### src/rtl/ball_physics_pkg.sv
// Shared game constants for the paddle game: screen geometry, ball home position
// and the state encoding that the renderer also reads.
package ball_physics_pkg;

    localparam int SCREEN_W = 96;
    localparam int SCREEN_H = 64;
    localparam int CENTRE_X = 48;
    localparam int CENTRE_Y = 32;

    localparam logic [1:0] ST_IDLE = 2'd0;
    localparam logic [1:0] ST_PLAY = 2'd1;
    localparam logic [1:0] ST_MISS = 2'd2;
    localparam logic [1:0] ST_OVER = 2'd3;

    typedef enum logic [1:0] {
        IDLE = ST_IDLE,
        PLAY = ST_PLAY,
        MISS = ST_MISS,
        OVER = ST_OVER
    } state_t;

    // One unit step along an axis; neg selects the decrementing direction.
    function automatic logic [6:0] step_x(input logic [6:0] p, input logic neg);
        return neg ? p - 7'd1 : p + 7'd1;
    endfunction

    function automatic logic [5:0] step_y(input logic [5:0] p, input logic neg);
        return neg ? p - 6'd1 : p + 6'd1;
    endfunction

endpackage

### src/rtl/ball_physics_if.sv
// Game-step strobes, bar bounds in, and ball/score status out.
interface ball_physics_if;
    import ball_physics_pkg::*;

    logic       tick;
    logic       start;
    logic [6:0] x_left;
    logic [6:0] x_right;
    logic [6:0] ball_x;
    logic [5:0] ball_y;
    logic [7:0] score;
    logic [1:0] lives;
    logic       hit;
    logic       game_over;

    modport master (
        output tick, start, x_left, x_right,
        input  ball_x, ball_y, score, lives, hit, game_over
    );

    modport slave (
        input  tick, start, x_left, x_right,
        output ball_x, ball_y, score, lives, hit, game_over
    );

endinterface

### src/rtl/ball_physics.sv
// Single-ball bounce engine: moves one step per tick, reflects off walls and the
// bar, counts hits and lives, and holds the ball parked between lives.
module ball_physics
    import ball_physics_pkg::*;
#(
    parameter int BAR_Y       = 58,
    parameter int START_LIVES = 3,
    parameter int MISS_TICKS  = 32
) (
    input  logic          clk,
    input  logic          reset,
    ball_physics_if.slave bus
);

    localparam logic [6:0] HOME_X   = 7'(CENTRE_X);
    localparam logic [5:0] HOME_Y   = 6'(CENTRE_Y);
    localparam logic [6:0] RIGHT_X  = 7'(SCREEN_W - 1);
    localparam logic [5:0] BOTTOM_Y = 6'(SCREEN_H - 1);
    localparam logic [5:0] ABOVE_Y  = 6'(BAR_Y - 1);
    localparam logic [1:0] LIVES0   = 2'(START_LIVES);
    localparam logic [7:0] MISS_END = 8'(MISS_TICKS - 1);

    state_t     state;
    logic [6:0] ball_x;
    logic [5:0] ball_y;
    logic       dx_neg, dy_neg;
    logic [7:0] score;
    logic [1:0] lives;
    logic       hit, game_over;
    logic [7:0] miss_cnt;

    logic       ndx_neg, ndy_neg, bar_hit;

    // Reflections resolve on the pre-move position, so the step uses the new direction.
    always_comb begin
        ndx_neg = dx_neg;
        if (ball_x == 7'd0 && dx_neg)
            ndx_neg = 1'b0;
        else if (ball_x == RIGHT_X && !dx_neg)
            ndx_neg = 1'b1;

        bar_hit = (ball_y == ABOVE_Y) && !dy_neg &&
                  (ball_x >= bus.x_left) && (ball_x <= bus.x_right);
        ndy_neg = dy_neg;
        if (ball_y == 6'd0 && dy_neg)
            ndy_neg = 1'b0;
        else if (bar_hit)
            ndy_neg = 1'b1;
    end

    always_ff @(posedge clk) begin
        if (reset) begin
            state     <= IDLE;
            ball_x    <= HOME_X;
            ball_y    <= HOME_Y;
            dx_neg    <= 1'b0;
            dy_neg    <= 1'b0;
            score     <= 8'd0;
            lives     <= LIVES0;
            hit       <= 1'b0;
            game_over <= 1'b0;
            miss_cnt  <= 8'd0;
        end else begin
            hit <= 1'b0;
            case (state)
                IDLE: if (bus.start) begin
                    state  <= PLAY;
                    dx_neg <= 1'b0;
                    dy_neg <= 1'b0;
                end
                PLAY: if (bus.tick) begin
                    if (ball_y == BOTTOM_Y) begin
                        lives    <= lives - 2'd1;
                        ball_x   <= HOME_X;
                        ball_y   <= HOME_Y;
                        miss_cnt <= 8'd0;
                        if (lives == 2'd1) begin
                            state     <= OVER;
                            game_over <= 1'b1;
                        end else begin
                            state <= MISS;
                        end
                    end else begin
                        dx_neg <= ndx_neg;
                        dy_neg <= ndy_neg;
                        ball_x <= step_x(ball_x, ndx_neg);
                        ball_y <= step_y(ball_y, ndy_neg);
                        if (bar_hit) begin
                            hit <= 1'b1;
                            if (score != 8'hFF)
                                score <= score + 8'd1;
                        end
                    end
                end
                MISS: if (bus.tick) begin
                    if (miss_cnt == MISS_END) begin
                        state  <= PLAY;
                        dy_neg <= 1'b0;
                    end else begin
                        miss_cnt <= miss_cnt + 8'd1;
                    end
                end
                OVER: if (bus.start) begin
                    state     <= PLAY;
                    score     <= 8'd0;
                    lives     <= LIVES0;
                    game_over <= 1'b0;
                    ball_x    <= HOME_X;
                    ball_y    <= HOME_Y;
                    dx_neg    <= 1'b0;
                    dy_neg    <= 1'b0;
                end
                default: state <= IDLE;
            endcase
        end
    end

    assign bus.ball_x    = ball_x;
    assign bus.ball_y    = ball_y;
    assign bus.score     = score;
    assign bus.lives     = lives;
    assign bus.hit       = hit;
    assign bus.game_over = game_over;

endmodule

### src/flat_wrapper.sv
// flat-port wrapper written by rule: the top's interface ports become plain ports
module ball_physics_flat import ball_physics_pkg::*;
#(
    parameter int BAR_Y       = 58,
    parameter int START_LIVES = 3,
    parameter int MISS_TICKS  = 32
)
  (clk, reset, bus_tick, bus_start, bus_x_left, bus_x_right, bus_ball_x, bus_ball_y, bus_score, bus_lives, bus_hit, bus_game_over);
  ball_physics_if bus_i ();
  input  logic clk;
  input  logic reset;
  input wire logic [$bits(bus_i.tick)-1:0] bus_tick;
  input wire logic [$bits(bus_i.start)-1:0] bus_start;
  input wire logic [$bits(bus_i.x_left)-1:0] bus_x_left;
  input wire logic [$bits(bus_i.x_right)-1:0] bus_x_right;
  output wire logic [$bits(bus_i.ball_x)-1:0] bus_ball_x;
  output wire logic [$bits(bus_i.ball_y)-1:0] bus_ball_y;
  output wire logic [$bits(bus_i.score)-1:0] bus_score;
  output wire logic [$bits(bus_i.lives)-1:0] bus_lives;
  output wire logic [$bits(bus_i.hit)-1:0] bus_hit;
  output wire logic [$bits(bus_i.game_over)-1:0] bus_game_over;
  assign bus_i.tick = bus_tick;
  assign bus_i.start = bus_start;
  assign bus_i.x_left = bus_x_left;
  assign bus_i.x_right = bus_x_right;
  assign bus_ball_x = bus_i.ball_x;
  assign bus_ball_y = bus_i.ball_y;
  assign bus_score = bus_i.score;
  assign bus_lives = bus_i.lives;
  assign bus_hit = bus_i.hit;
  assign bus_game_over = bus_i.game_over;
  ball_physics #(.BAR_Y(BAR_Y), .START_LIVES(START_LIVES), .MISS_TICKS(MISS_TICKS)) u_core (.clk(clk), .reset(reset), .bus(bus_i));
endmodule
### config.mk
export PLATFORM = asap7
export DESIGN_NAME = ball_physics_flat
export DESIGN_NICKNAME = d
export VERILOG_FILES = /design/src/rtl/ball_physics_pkg.sv /design/src/rtl/ball_physics_if.sv /design/src/rtl/ball_physics.sv /design/src/flat_wrapper.sv
export SDC_FILE = /design/constraint.sdc
export NUM_CORES = 1
export LEC_CHECK = 0
export ABC_AREA = 1
export BUFFER_PORTS_ARGS = -buffer_cell BUFx2_ASAP7_75t_R
export CORE_MARGIN = 0.5
export CORE_UTILIZATION = 36
export CORNER = TC
export CTS_BUF_LIST = BUFx8_ASAP7_75t_R
export DETAILED_ROUTE_END_ITERATION = 8
export MAX_ROUTING_LAYER = M5
export PLACE_DENSITY = 0.61
export SLEW_MARGIN = 10
export SYNTH_ARGS = -nofsm -noshare
export SYNTH_HDL_FRONTEND = slang
export SYNTH_SLANG_ARGS = --single-unit
### constraint.sdc
# times in ps, capacitances in fF
create_clock -name clk -period 1010 [get_ports clk]
set_clock_uncertainty 15 [all_clocks]
set_input_delay 202 -clock clk [delete_from_list [all_inputs] [get_ports clk]]
set_output_delay 202 -clock clk [all_outputs]
set_load 5 [all_outputs]
Word level (Yosys, flattened, before mapping)
Cells that the tools add are included.
{ "op_classes": {"add_sub_neg": 7, "n_lt_le_gt_ge": 2, "eq_ne": 20, "mux": 50, "n_bitwise": 2, "reduce_logical": 24} }
{ "op_table": {"columns": ["operator", "n"], "rows": [
  ["two-way mux 8 bit", 9],
  ["one-hot mux 8 bit (2 select lines)", 2],
  ["two-way mux 7 bit", 4],
  ["two-way mux 6 bit", 4],
  ["AND reduction 5 bit", 4],
  ["adder 8 x 1 -> 8 bit (second input constant)", 2],
  ["two-way mux 1 bit", 16],
  ["two-way mux 2 bit", 8],
  ["one-hot mux 7 bit (2 select lines)", 1],
  ["equality test 6 bit (second input constant)", 2],
  ["inequality test 2 x 1 -> 1 bit (second input constant)", 6],
  ["one-hot mux 6 bit (2 select lines)", 1],
  ["inequality test 2 bit (second input constant)", 5],
  ["equality test 8 x 5 -> 1 bit (second input constant)", 1],
  ["inequality test 8 bit (second input constant)", 1],
  ["AND reduction 4 bit", 2],
  ["adder 7 x 1 -> 7 bit (second input constant)", 1],
  ["equality test 7 bit (second input constant)", 1],
  ["greater-or-equal comparator 7 bit", 1],
  ["<= comparator 7 bit", 1],
  ["zero test 7 bit", 1],
  ["subtractor 7 x 1 -> 7 bit (second input constant)", 1],
  ["adder 6 x 1 -> 6 bit (second input constant)", 1],
  ["logical AND 1 bit", 6],
  ["17 further kinds", 24]
]} }
{ "totals": {"ff_bits": 37, "in_bits": 18, "wordCells": 115} }

Logic depth before layout (Yosys ltp)
Gate-level depths: netlist (run 1).
{ "depth": {"ltp_word": 10, "mapped_depth": 15} }

Worst setup path before layout (run 1)
Ideal clock, no wire load.
{ "synth_timing": {"path_kind": "input to register", "start": "input port bus_x_right[6]", "end": "register u_core.ball_y[2], in the netlist u_core.bus.ball_y[2]", "arrival_time_ps": 464.0, "t_required_ps": 973.6, "setup_slack_ps": 509.6, "cell_stages": 11, "path_buffers": 0, "path_cell_list": "XOR2x2 NAND2x2 NOR2x2 NAND2x2 OAI21x1 AOI21x1 FAx1 INVx1 AOI21x1 OR4x1 AOI21x1"} }
{ "synth_via": {"elab_chain_len": 8} }
{ "synth_lines": {"columns": ["element", "line", "text"], "rows": [
  ["from (decl)", "flat_wrapper.sv:15", "input wire logic [$bits(bus_i.x_right)-1:0] bus_x_right;"],
  ["<= comparator 7 bit", "ball_physics.sv:43", "(ball_x >= bus.x_left) && (ball_x <= bus.x_right);"],
  ["logical AND 1 bit", "ball_physics.sv:43", null],
  ["two-way mux 1 bit", "ball_physics.sv:47", "else if (bar_hit)"],
  ["two-way mux 1 bit", "ball_physics.sv:45", "if (ball_y == 6'd0 && dy_neg)"],
  ["two-way mux 6 bit", "ball_physics_pkg.sv:28", "return neg ? p - 6'd1 : p + 6'd1;"],
  ["two-way mux 6 bit", "ball_physics.sv:72", "if (ball_y == BOTTOM_Y) begin"],
  ["two-way mux 6 bit", "ball_physics.sv:71", "PLAY: if (bus.tick) begin"],
  ["one-hot mux 6 bit (2 select lines)", "ball_physics.sv:65", "case (state)"],
  ["to (signal assigned)", "ball_physics.sv:87", "ball_y <= step_y(ball_y, ndy_neg);"],
  ["to (decl)", "ball_physics.sv:25", "logic [5:0] ball_y;"]
]} }
No other way between the ends. The select of a mux whose other input is x is not followed.
A chain may end at the register's enable or synchronous reset.

Worst setup path after layout (run 1)
{ "layout_timing": {"start": "input port bus_x_right[5]", "end": "register u_core.ball_y[2], in the netlist u_core.bus.ball_y[2]"} }
Same word-level chain as after synthesis.

==> summary by stage, run 1 <==
Yosys
After synthesis the netlist holds a flip-flop and latch count of 37. Of the post-synthesis cell area, the dominant cell type holds 23.91%. The warning count from the yosys run is 1.

The synthesized area is 45.13 sq um. The post-synthesis sequential area ratio is 23.91%. Counting every net in the synthesized netlist gives 418.

The netlist uses 38 different library cells. The cell count after synthesis came out at 398. Of all flip-flops after synthesis, the portion carrying an async set or reset was 0%. The biggest area contributor in the post-synthesis netlist is DFFHQNx1_ASAP7_75t_R.

The most used flip-flop cell after synthesis is DFFHQNx1_ASAP7_75t_R. The average instance in the mapped netlist occupies 0.1134 sq um. Sorting the synthesized cells by area gives the leading types as DFFHQNx1_ASAP7_75t_R (24%), NAND2x1_ASAP7_75t_R (11%), NOR2x1_ASAP7_75t_R (9.5%), OAI21x1_ASAP7_75t_R (5.7%), INVx1_ASAP7_75t_R (5.3%).

Die
The horizontal die dimension is 12.20 um. The initial utilization of the core area, before any placement, comes to 36.64%. The total area inside the core boundary comes to 123.1 sq um. In this run the count of I/O pins placed on the die edge is 43.

The die covers 148.7 sq um. The count of standard-cell rows is 41. From bottom edge to top edge, the die measures 12.20 um.

Timing
The hold violation total from the final report was 0. The shortest period the worst path allows is 498.0 ps. The max-slew violation count is 0. Summed over all failing endpoints, the final setup total negative slack is 0 ps. For the pin with the worst max-slew slack, the measured transition is 129.6 ps. The final cycle utilization of the critical path is 49.30%. In this run the tightest slew margin relative to its limit is 59.51%. The peak clock frequency supported by timing is 2.008 GHz.

Final hold analysis gives a worst-case slack of 44.41 ps. Setup repair after global routing left no endpoint under its margin. The final setup violation count is 0.

Power
The cell leakage power is 45.17 nW. Across the VDD grid, the largest voltage drop is 1.033 mV. Power spread over the standard cell area amounts to 2871 nW/um^2.

Global route
The most congested layer reported by global routing is M2. The number of global-route vias before repair is 3087. The wire length of the first global-routing pass is 1.379 mm. The global routing usage on M3 is 14.16%. The remaining global-route overflow is 0. The all-layer global routing usage is 9.061%.

The routing usage on M2 is 16.61%. The largest net degree at the start of global routing is 19. Global routing consumed, on the M4 layer, 1.660% of the routing resources.

Clock tree
After clock tree synthesis, the clock-pin slew on the worst setup and hold paths is 15 ps. Counting along the longest clock path gives a buffer depth of 2. The tree is rooted in a BUFx8_ASAP7_75t_R. The H-tree was split into 2 levels.

The post-cts sizing count is 0. The number of post-CTS setup repair buffers is 0. The clock tree from TritonCTS is done.

The number of clock buffers added by TritonCTS is 5. CTS saw 37 sinks. The number of hold-repair buffers added at the cts stage is 0. The clock reaches the later pin of the worst-skew pair after 47 ps.

Placement
The detailed placer's ending HPWL is 638.9 um. The congestion estimate from routability-driven global placement came to 0.5988. Input and output buffers added on the ports amount to 42.

Drt
Summed over all nets, wire length on M3 after detailed routing comes to 399 um. Summed over all layers, the routed wires come to 816 um. The detailed router finished its first iteration with 18 violations.

The first-pass iteration count of the detailed router is 3. The average wire length per cell after detail routing is 1.581 um. After detailed routing, the number of vias per cell comes to 6.097.

The M2 routed wirelength after detailed routing is 353 um. The detailed router placed 3146 vias in this run. After detailed routing, the number of remaining DRC violations is 0. The count of antenna-violating nets left after detailed routing is 0. In the detailed route, the total length drawn on M4 is 48 um.

Setup path
The critical-path maximum fanout is 7. The most numerous cell on the critical path is AOI21x1_ASAP7_75t_R. The number of buffers and inverters on the critical path is 2. STA classifies the critical path startpoint as an input pin. The launch point of the worst reg-to-reg path is u_core.bus.ball_x[5]. In this design, the stage delay of the slowest critical-path cell is 44 ps.

The type of element capturing the critical path is a register. By startpoint and endpoint, the worst setup path is classified as input pin to register. The slowest library cell on the worst path is AOI21x1_ASAP7_75t_R. Data arrives at the worst endpoint at 516 ps. The data required time at the worst endpoint is 1028 ps.

Walking the worst path, the cells encountered are BUFx2 -> XOR2x1 -> NAND2x2 -> NOR2x2 -> NAND2x2 -> OAI21x1 -> AOI21x1 -> FAx1 -> INVx1 -> AOI21x1 -> OR4x1 -> AOI21x1. Grouping stages by cell kind, the critical path spends the most delay in simple AND/OR/NAND/NOR gates. The start point of the critical path is bus_x_right[5].

Cells and area
The share of cells above drive strength 1 is 28.34%. The layout-stage area growth over the synthesis result is 11.15%. In the final design database the tool counted 454 nets. The repair_antennas step left the layout with diodes totalling 0.

Worst hold path
In this run the most critical hold path is launched from u_core.miss_cnt[7]. The worst hold path belongs to the class register to register.

Flow run
The count of max-cap constraint violations is 0.

Outcome
The run finished with clean final reports.
==> state kept, by name, indices dropped and copies added (netlist names) <==
signal and flops:
u_core.bus.game_over 1, u_core.bus.hit 1, u_core.dy_neg 1, u_core.bus.lives 2
u_core.miss_cnt 8, u_core.bus.ball_x 7, u_core.bus.ball_y 6, u_core.state 2
u_core.bus.score 8, u_core.dx_neg 1
==> synth_stat cells (4+ instances only) <==
master                number
AND2x2_ASAP7_75t_R        16
AND3x1_ASAP7_75t_R        20
AO21x1_ASAP7_75t_R        20
AOI21x1_ASAP7_75t_R       20
BUFx2_ASAP7_75t_R          6
BUFx6f_ASAP7_75t_R         5
DFFHQNx1_ASAP7_75t_R      37
INVx1_ASAP7_75t_R         55
INVx2_ASAP7_75t_R          5
NAND2x1_ASAP7_75t_R       55
NAND2x2_ASAP7_75t_R        4
NOR2x1_ASAP7_75t_R        49
OA211x2_ASAP7_75t_R        7
OA21x2_ASAP7_75t_R        18
OAI21x1_ASAP7_75t_R       22
OR3x1_ASAP7_75t_R          9
XNOR2x2_ASAP7_75t_R        4
XOR2x2_ASAP7_75t_R        13
==> worst reg2reg max path, stage by stage (launching register included) <==
cell,delay (ps)
DFFHQNx1_ASAP7_75t_R,103
INVx1_ASAP7_75t_R,34
OR3x1_ASAP7_75t_R,37
NOR2x1_ASAP7_75t_R,14
NAND2x1_ASAP7_75t_R,14
NAND2x2_ASAP7_75t_R,31
NOR2x1_ASAP7_75t_R,24
INVx1_ASAP7_75t_R,16
AOI21x1_ASAP7_75t_R,14
OR2x2_ASAP7_75t_R,28
OAI21x1_ASAP7_75t_R,12
FAx1_ASAP7_75t_R,52
NOR2x1_ASAP7_75t_R,19
AO21x1_ASAP7_75t_R,25
OR3x1_ASAP7_75t_R,27
==> routing by layer <==
layer | up-vias | share of wire [%]
M3 | 115 | 49
M1 | 1337 | -
M7 | - | 0
M6 | 0 | 0
M5 | 0 | 1.7
M2 | 1673 | 43
M4 | 21 | 5.9
==> report_power, final <==
group	switching [W]	internal (W)	total (W)
registers	0.00000629	0.0000498	0.0000561
clock network	0.0000147	0.0000203	0.0000351
logic	0.0000301	0.0000228	0.0000529
==> area by class of cell <==
cell class	instances	area, sq um
multi-input cells	288	30.12
clock buffers	6	1.050
inverters	60	2.697
flip-flops and latches	37	10.79
well taps	82	2.391
repair buffers	42	3.062
clock inverters	1	0.04374
fillers	632	72.99
==> final timing paths <==
path / slack [ps] / endpoint / depth (start not counted)
setup / recovery: 512 / u_core.bus.ball_y[2] / 12
setup reg to reg: 541 / u_core.bus.ball_x[4] / 14
hold reg to reg: 44 / u_core.miss_cnt[7] / 1
hold / removal: 44 / u_core.miss_cnt[7] / 1
==> cell families after synthesis <==
family / synth area share [%]
simple gates: 34.38
flops: 23.91
buf+inv: 9.338
xor+xnor: 8.368
fa+ha+maj: 1.195
compound gates: 22.81
==> placed cells by master (no fill, tap or decap), drive strengths merged, types with 2 or more instances in the layout <==
cell type  netlist  layout
INV             60      61
NAND2           59      59
NOR2            50      50
BUF             13      48
DFFHQN          37      37
OAI21           22      22
AND3            21      21
AO21            20      20
AOI21           20      20
OA21            18      18
AND2            17      17
XOR2            16      16
OR3              9       9
OA211            7       7
XNOR2            7       7
OR4              3       3
OR2              3       3
OAI22            2       2
AOI22            2       2
AO32             2       2
NAND3            2       2
FA               2       2
==> stage by stage <==
stage                     cell area (sq um)  setup WS (ps)  cells  util (%)  power [W]
after floorplan                       45.13          509.6    398         -  0.0001037
after global placement                49.06          463.5    509     39.84  0.0001100
after detailed placement              49.06          459.3    509     39.84  0.0001105
after CTS                             50.16          512.6    516     40.73  0.0001450
after global routing                  50.16          498.5    516     40.73  0.0001491
final                                 50.16          512.0    516     40.73  0.0001440
Note: power is estimated with default switching activity, not from simulation.
==> run 2, diff against run 1 <==
PLACE_DENSITY = 0.63   (was 0.61)
clock period = 434 ps   (was 1010 ps; I/O delays follow)
==> run 2 against run 1 <==
  * Cell count is 2.9% higher
  * Global-route usage rose by 0.13 points
  * Largest cell class unchanged
  * Routed wire length grew 0.49%
  * Core utilization increased by 0.95 points
  * Critical path depth is 1 lower
  * Via count rose by 3.4%
  * Highest routed layer unchanged
  * Clock power grew 120%
  * Combinational power grew to 2.6 times the previous value
  * Hold slack better by 0.53 ps
  * Count of clock-buffer cells in the layout is 1 lower
==> summary by stage, run 2 (synthesis results as in run 1) <==
Setup path
The start point of the critical path was u_core.bus.ball_x[3] (was bus_x_right[5]). The cell type group with the largest total delay on the critical path is simple AND/OR/NAND/NOR gates (unchanged). The category of the most critical setup path is register to register (was input pin to register). The most numerous cell on the critical path is AO21x1_ASAP7_75t_R (was AOI21x1_ASAP7_75t_R). The worst endpoint data arrival time is 432 ps (was 516 ps).

The startpoint type of the worst setup path was a register (was input pin). The data required time at the worst endpoint is 463 ps (was 1028 ps). Cells traversed along the worst timing path: AND4x2 -> AO21x1 -> NAND2x2 -> XOR2x2 -> INVx1 -> OR2x2 -> OAI21x1 -> FAx1 -> NOR2x1 -> AO21x1 -> OR3x1 (was BUFx2 -> XOR2x1 -> NAND2x2 -> NOR2x2 -> NAND2x2 -> OAI21x1 -> AOI21x1 -> FAx1 -> INVx1 -> AOI21x1 -> OR4x1 -> AOI21x1). The critical-path maximum fanout came to 10 (was 7). The type of element capturing the critical path is a register (unchanged). The slowest library cell on the worst path is DFFHQNx1_ASAP7_75t_R (was AOI21x1_ASAP7_75t_R).

The biggest cell delay along the critical path came to 70 ps (was 44 ps). The number of buffer and inverter stages on the critical path is 1 (was 2). The launch point of the worst reg-to-reg path is u_core.bus.ball_x[3] (was u_core.bus.ball_x[5]).

Timing
The hold violation total from the final report is 0 (unchanged). The max-slew headroom at the worst pin came to 60.86% (was 59.51%). The max-slew violation count came to 0 (unchanged). The smallest clock period supported by the final layout is computed as 402.7 ps. The worst path uses 92.79% of the clock period. The minimum hold slack was 44.94 ps (was 44.41 ps). The total negative slack for setup checks is 0 ps (unchanged).

The final setup violation count is 0 (unchanged). Unrepaired setup endpoints after global routing: false (unchanged). Derived from the worst setup path, the maximum achievable clock frequency is 2.483 GHz.

The transition time at the pin with the least slew margin is 125.3 ps (was 129.6 ps).

Worst hold path
The worst hold path startpoint is u_core.miss_cnt[7] (unchanged). The worst min-delay path category is register to register (unchanged).

Clock tree
The clock network latency to the later pin of the worst-skew pair is 47 ps (about the same). The deepest clock path buffer count is 2 (unchanged). The CTS buffer count came to 5 (unchanged). The post-cts sizing count is 0 (unchanged). The total number of clock tree sinks was 37 (unchanged). The number of levels in the clock H-tree was 2 (unchanged). The root buffer cell is BUFx8_ASAP7_75t_R (unchanged). The number of post-CTS setup repair buffers is 0 (unchanged).

The number of hold-repair buffers added at the cts stage is 0 (unchanged). The clock input transition at the sequential cells of the worst setup and hold paths is 16 ps (was 15 ps). The clock tree from TritonCTS was done (unchanged).

Cells and area
The antenna diode instance count was 0 (unchanged). The share of cells above drive strength 1 is 30.73% (was 28.34%). Registers with the most flip-flops: u_core.bus.score x8, u_core.miss_cnt x8, u_core.bus.ball_x x7 (unchanged).

The net count reported at finish is 468 (was 454). The count of fill cells added during filler insertion came to 626 (was 632). The most common cell after layout, fill and taps aside is INVx1_ASAP7_75t_R (unchanged). Commonest cells after routing, fill and taps aside: INVx1_ASAP7_75t_R (56), NAND2x1_ASAP7_75t_R (55), NOR2x1_ASAP7_75t_R (49) (unchanged).

The layout-stage area growth over the synthesis result came to 13.73% (was 11.15%).

Die
The initial core utilization is 36.64% (unchanged). The floorplan core area was 123.1 sq um (unchanged). The count of standard-cell rows came to 41 (unchanged). The area of the die came to 148.7 sq um (unchanged). The horizontal die dimension is 12.20 um (unchanged).

The die boundary height was 12.20 um (unchanged). The number of primary I/O pins is 43 (unchanged).

Global route
The number of global-route vias before repair came to 3082 (was 3087). The largest net degree at the start of global routing came to 19 (unchanged). The wire length of the first global-routing pass is 1.385 mm (was 1.379 mm). The all-layer global routing usage is 9.187% (was 9.061%). The remaining global-route overflow is 0 (unchanged).

Placement
The detailed placer's ending HPWL was 654 um (was 638.9 um). The routability congestion estimate from global placement was 0.6014 (was 0.5988). The number of buffer cells added on primary ports was 42 (unchanged).

Drt
The sum of routed wire length over all layers is 820 um (was 816 um). The average wire length per cell after detail routing came to 1.544 um (was 1.581 um). The total vias in the final route is 3253 (was 3146). The count of unresolved DRC violations after routing is 0 (unchanged). The first-pass iteration count of the detailed router is 3 (unchanged).

The via count normalized by instance count is 6.126 (was 6.097). The number of DRC markers after the initial detailed-route iteration came to 15 (was 18). The count of antenna-violating nets left after detailed routing is 0 (unchanged).

Power
The cell leakage power is 47.58 nW (was 45.17 nW). The power density normalized to cell area is 6565 nW/um^2 (was 2871 nW/um^2). The maximum resistive drop on vdd came to 2.231 mV (was 1.033 mV).

Outcome
Status: finished, final reports clean (unchanged).

Flow run
The count of max-cap constraint violations is 0 (unchanged).
run 2: changes by cell type in the layout (fill, tap and decap cells not counted), sizes merged:
| cell | delta |
|---|---|
| INV | +2 |
| BUF | +13 |
run 2: worst reg2reg max path, stage by stage, from the launching register on:
cell                  delay, ps
DFFHQNx1_ASAP7_75t_R         70
AND4x2_ASAP7_75t_R           45
AO21x1_ASAP7_75t_R           25
NAND2x2_ASAP7_75t_R          25
XOR2x2_ASAP7_75t_R           48
INVx1_ASAP7_75t_R            13
OR2x2_ASAP7_75t_R            28
OAI21x1_ASAP7_75t_R          13
FAx1_ASAP7_75t_R             49
NOR2x1_ASAP7_75t_R           18
AO21x1_ASAP7_75t_R           25
OR3x1_ASAP7_75t_R            27
run 2: layer usage:
| layer | GRT usage (%) | vias to the layer above | wire length [um] |
|---|---|---|---|
| M7 | - | - | 0 |
| M6 | - | 0 | 0 |
| M5 | 1.684 | 0 | 17 |
| M4 | 1.660 | 25 | 52 |
| M3 | 14.50 | 125 | 400 |
| M2 | 16.43 | 1737 | 351 |
| M1 | - | 1366 | - |
run 2: worst paths after layout:
check / slack [ps] / endpoint / depth (start not counted)
worst min register to register: 45 / u_core.miss_cnt[7] / 1
worst min-delay path: 45 / u_core.miss_cnt[7] / 1
worst max-delay path: 31 / u_core.bus.ball_x[4] / 11
worst max register to register: 31 / u_core.bus.ball_x[4] / 11
run 2: power by group:
group          internal [W]  switching, W  leakage, nW
Combinational     0.0000579     0.0000785         38.1
Clock             0.0000408     0.0000364         1.32
Sequential         0.000116    0.00000757         8.12
run 2: metrics by stage:
stage	worst slack, ps	total power (W)	area (sq um)	utilization [%]	instances
3_5_place_dp	20.18	0.0002633	50.29	40.84	523
2_1_floorplan	21.61	0.0002414	45.13	-	398
4_1_cts	30.52	0.0003393	51.32	41.68	531
6_report	31.28	0.0003369	51.32	41.68	531
5_1_grt	15.66	0.0003488	51.32	41.68	531
3_3_place_gp	25.35	0.0002624	50.29	40.84	523
run 2: final cells by class:
type	count	area, sq um	share of cell area, %
Multi-Input combinational cell	288	30.12	58.69
Sequential cell	37	10.79	21.02
Timing Repair Buffer	56	4.287	8.352
Inverter	60	2.697	5.256
Tap cell	82	2.391	4.659
Clock buffer	5	0.8748	1.705
Clock inverter	3	0.1604	0.3125
==> run 3, diff against run 2 <==
MAX_ROUTING_LAYER = not set   (was M5)
REMOVE_ABC_BUFFERS = 1   (was not set)
==> run 3 against run 2 <==
  * Die area unchanged
  * Combinational power barely moved
  * Setup slack lost 7.6 ps
  * Sequential share of layout area shrank 0.25 points
  * Critical path type unchanged
==> summary by stage, run 3 (synthesis results as in run 1) <==
Clock tree
The total number of clock tree sinks came to 37 (unchanged). The clock input transition at the sequential cells of the worst setup and hold paths is 16 ps (about the same). The clock tree from TritonCTS is done (unchanged). The clock network latency to the later pin of the worst-skew pair is 48 ps (was 47 ps). The number of levels in the clock H-tree is 2 (unchanged).

The CTS buffer count came to 5 (unchanged). The root buffer cell is BUFx8_ASAP7_75t_R (unchanged). The deepest clock path buffer count is 2 (unchanged).

Placement
The routability congestion estimate from global placement is 0.5381 (was 0.6014). The detailed placer's ending HPWL is 663.4 um (was 654 um). The instance area after placement is 50.64 sq um (was 50.29 sq um). The number of buffer cells added on primary ports is 42 (unchanged).

The cell total after placement was 525 (was 523).

Timing
The peak clock frequency supported by timing is 2.437 GHz (was 2.483 GHz). The max-slew violation count is 0 (unchanged). Unrepaired setup endpoints after global routing: false (unchanged). The final cycle utilization of the critical path was 94.55% (was 92.79%). The transition time at the pin with the least slew margin is 125.5 ps (was 125.3 ps).

The final setup violation count is 0 (unchanged). The total negative slack for setup checks is 0 ps (unchanged). The hold violation total from the final report is 0 (unchanged). The max-slew headroom at the worst pin came to 60.78% (was 60.86%). The shortest period the worst path allows is 410.4 ps (was 402.7 ps).

Cells and area
The final instance count without filler cells came to 536 (was 531). The most common cell after layout, fill and taps aside is INVx1_ASAP7_75t_R (unchanged). The net count reported at finish is 473 (was 468). The antenna diode instance count is 0 (unchanged).

Commonest cells after routing, fill and taps aside: INVx1_ASAP7_75t_R (56), NAND2x1_ASAP7_75t_R (55), NOR2x1_ASAP7_75t_R (49) (unchanged). The share of cells above drive strength 1 is 31.72% (was 30.73%). The summed area of non-filler cells in the final layout was 52.01 sq um (was 51.32 sq um).

Registers with the most flip-flops: u_core.bus.score x8, u_core.miss_cnt x8, u_core.bus.ball_x x7 (unchanged). The layout-stage area growth over the synthesis result is 15.25% (was 13.73%).

Drt
The total vias in the final route came to 3321 (was 3253). The via count normalized by instance count is 6.196 (was 6.126). The sum of M3 wire segment lengths after detailed routing was 414 um (was 400 um).

The top routing layer in use is M5 (unchanged). The number of DRC markers after the initial detailed-route iteration is 31 (was 15). The M2 routed wirelength after detailed routing is 354 um (was 351 um).

The first-pass iteration count of the detailed router is 3 (unchanged). The sum of routed wire length over all layers is 828 um (was 820 um). The count of antenna-violating nets left after detailed routing is 0 (unchanged). The count of unresolved DRC violations after routing is 0 (unchanged). The average wire length per cell after detail routing came to 1.545 um (was 1.544 um). The M4 wirelength from detailed routing is 46 um (was 52 um).

Worst hold path
The worst min-delay path category is register to register (unchanged).

Setup path
The critical-path maximum fanout is 6 (was 10). The type of element capturing the critical path is a register (unchanged). The most numerous cell on the critical path is AOI21x1_ASAP7_75t_R (was AO21x1_ASAP7_75t_R).

The data required time at the worst endpoint came to 454 ps (was 463 ps). Cells traversed along the worst timing path: BUFx3 -> XOR2x2 -> NAND2x1 -> NOR2x2 -> NAND2x2 -> OAI21x1 -> AOI21x1 -> FAx1 -> INVx1 -> AOI21x1 -> OR4x1 -> AOI21x1 (was AND4x2 -> AO21x1 -> NAND2x2 -> XOR2x2 -> INVx1 -> OR2x2 -> OAI21x1 -> FAx1 -> NOR2x1 -> AO21x1 -> OR3x1). The category of the most critical setup path was register to register (unchanged).

The biggest cell delay along the critical path is 77 ps (was 70 ps). The worst endpoint data arrival time is 430 ps (was 432 ps). The startpoint type of the worst setup path is a register (unchanged).

The slowest library cell on the worst path was DFFHQNx1_ASAP7_75t_R (unchanged).

Power
The power density normalized to cell area is 6589 nW/um^2 (was 6565 nW/um^2). The total power is 0.0003427 W (was 0.0003369 W). The maximum resistive drop on vdd is 2.255 mV (was 2.231 mV). The cell leakage power is 49.26 nW (was 47.58 nW).

Global route
The wire length of the first global-routing pass is 1.383 mm (was 1.385 mm). The largest net degree at the start of global routing is 19 (unchanged). The number of global-route vias before repair is 3155 (was 3082). The remaining global-route overflow is 0 (unchanged). The all-layer global routing usage was 6.986% (was 9.187%).

Die
The count of standard-cell rows is 41 (unchanged). The horizontal die dimension was 12.20 um (unchanged). The floorplan core area is 123.1 sq um (unchanged). The area of the die is 148.7 sq um (unchanged). The number of primary I/O pins came to 43 (unchanged). The die boundary height is 12.20 um (unchanged). The initial core utilization is 36.64% (unchanged).

Outcome
Status: finished, final reports clean (unchanged).

Flow run
The count of max-cap constraint violations is 0 (unchanged).
[run 3: changes by cell type in the layout (fill, tap and decap cells not counted), sizes merged]
cell / change
BUF: +5
[run 3: per-stage QoR]
stage | hold WS, ps | util, % | setup WS, ps
after floorplan | 42.01 | - | -38.69
after global placement | 44.10 | 41.12 | 15.32
after detailed placement | 44.68 | 41.12 | 11.80
after CTS | 44.77 | 42.01 | 14.92
after global routing | 45.84 | 42.23 | 8.106
final | 44.17 | 42.23 | 23.65
[run 3: worst max-delay path: cells and delay by family, from the launching register on]
kind / cells / cell delay, ps
AOI/OAI and AO/OA: 4 / 86
xor gates and xnor gates: 1 / 29
adders and majority gates: 1 / 39
buffers and inverters: 2 / 59
DFF: 1 / 77
and+or+nand+nor: 4 / 89
[run 3: timing repair]
item | CTS | global route
hold buffers | 0 | 0
resized for setup | 0 | 1
setup buffers | 0 | 3
endpoints found under the setup margin | 0 | 1
[run 3: layer usage]
layer  GRT usage, %  vias up
M7                0        -
M5            1.207        0
M4            1.660       23
M6                0        0
M2            16.26     1797
M3            14.68      125
M1                -     1376
[run 3: power by group]
part,internal [W],leakage (nW),switching (W),total [W]
sequential,0.000116,8.17,0.00000881,0.000124
combinational,0.0000597,39.7,0.0000778,0.000138
clock,0.0000421,1.42,0.0000386,0.0000807
total,0.000217,49.3,0.000125,0.000343
[run 3: area by class of cell]
| class | instances | area (sq um) |
|---|---|---|
| multi-input combinational | 288 | 30.12 |
| clock buffer | 5 | 0.8748 |
| clock inverter | 3 | 0.2187 |
| timing repair buffer | 61 | 4.899 |
| sequential | 37 | 10.80 |
| fill | 660 | 71.14 |
| tap | 82 | 2.391 |
| inverter | 60 | 2.697 |
[run 3: final timing paths]
kind / slack [ps] / from / cells after the start / to
setup reg to reg: 24 / u_core.bus.ball_x[3] / 12 / u_core.bus.ball_y[2]
hold reg to reg: 44 / u_core.miss_cnt[7] / 1 / u_core.miss_cnt[7]
hold / removal: 44 / u_core.miss_cnt[7] / 1 / u_core.miss_cnt[7]
setup / recovery: 24 / u_core.bus.ball_x[3] / 12 / u_core.bus.ball_y[2]
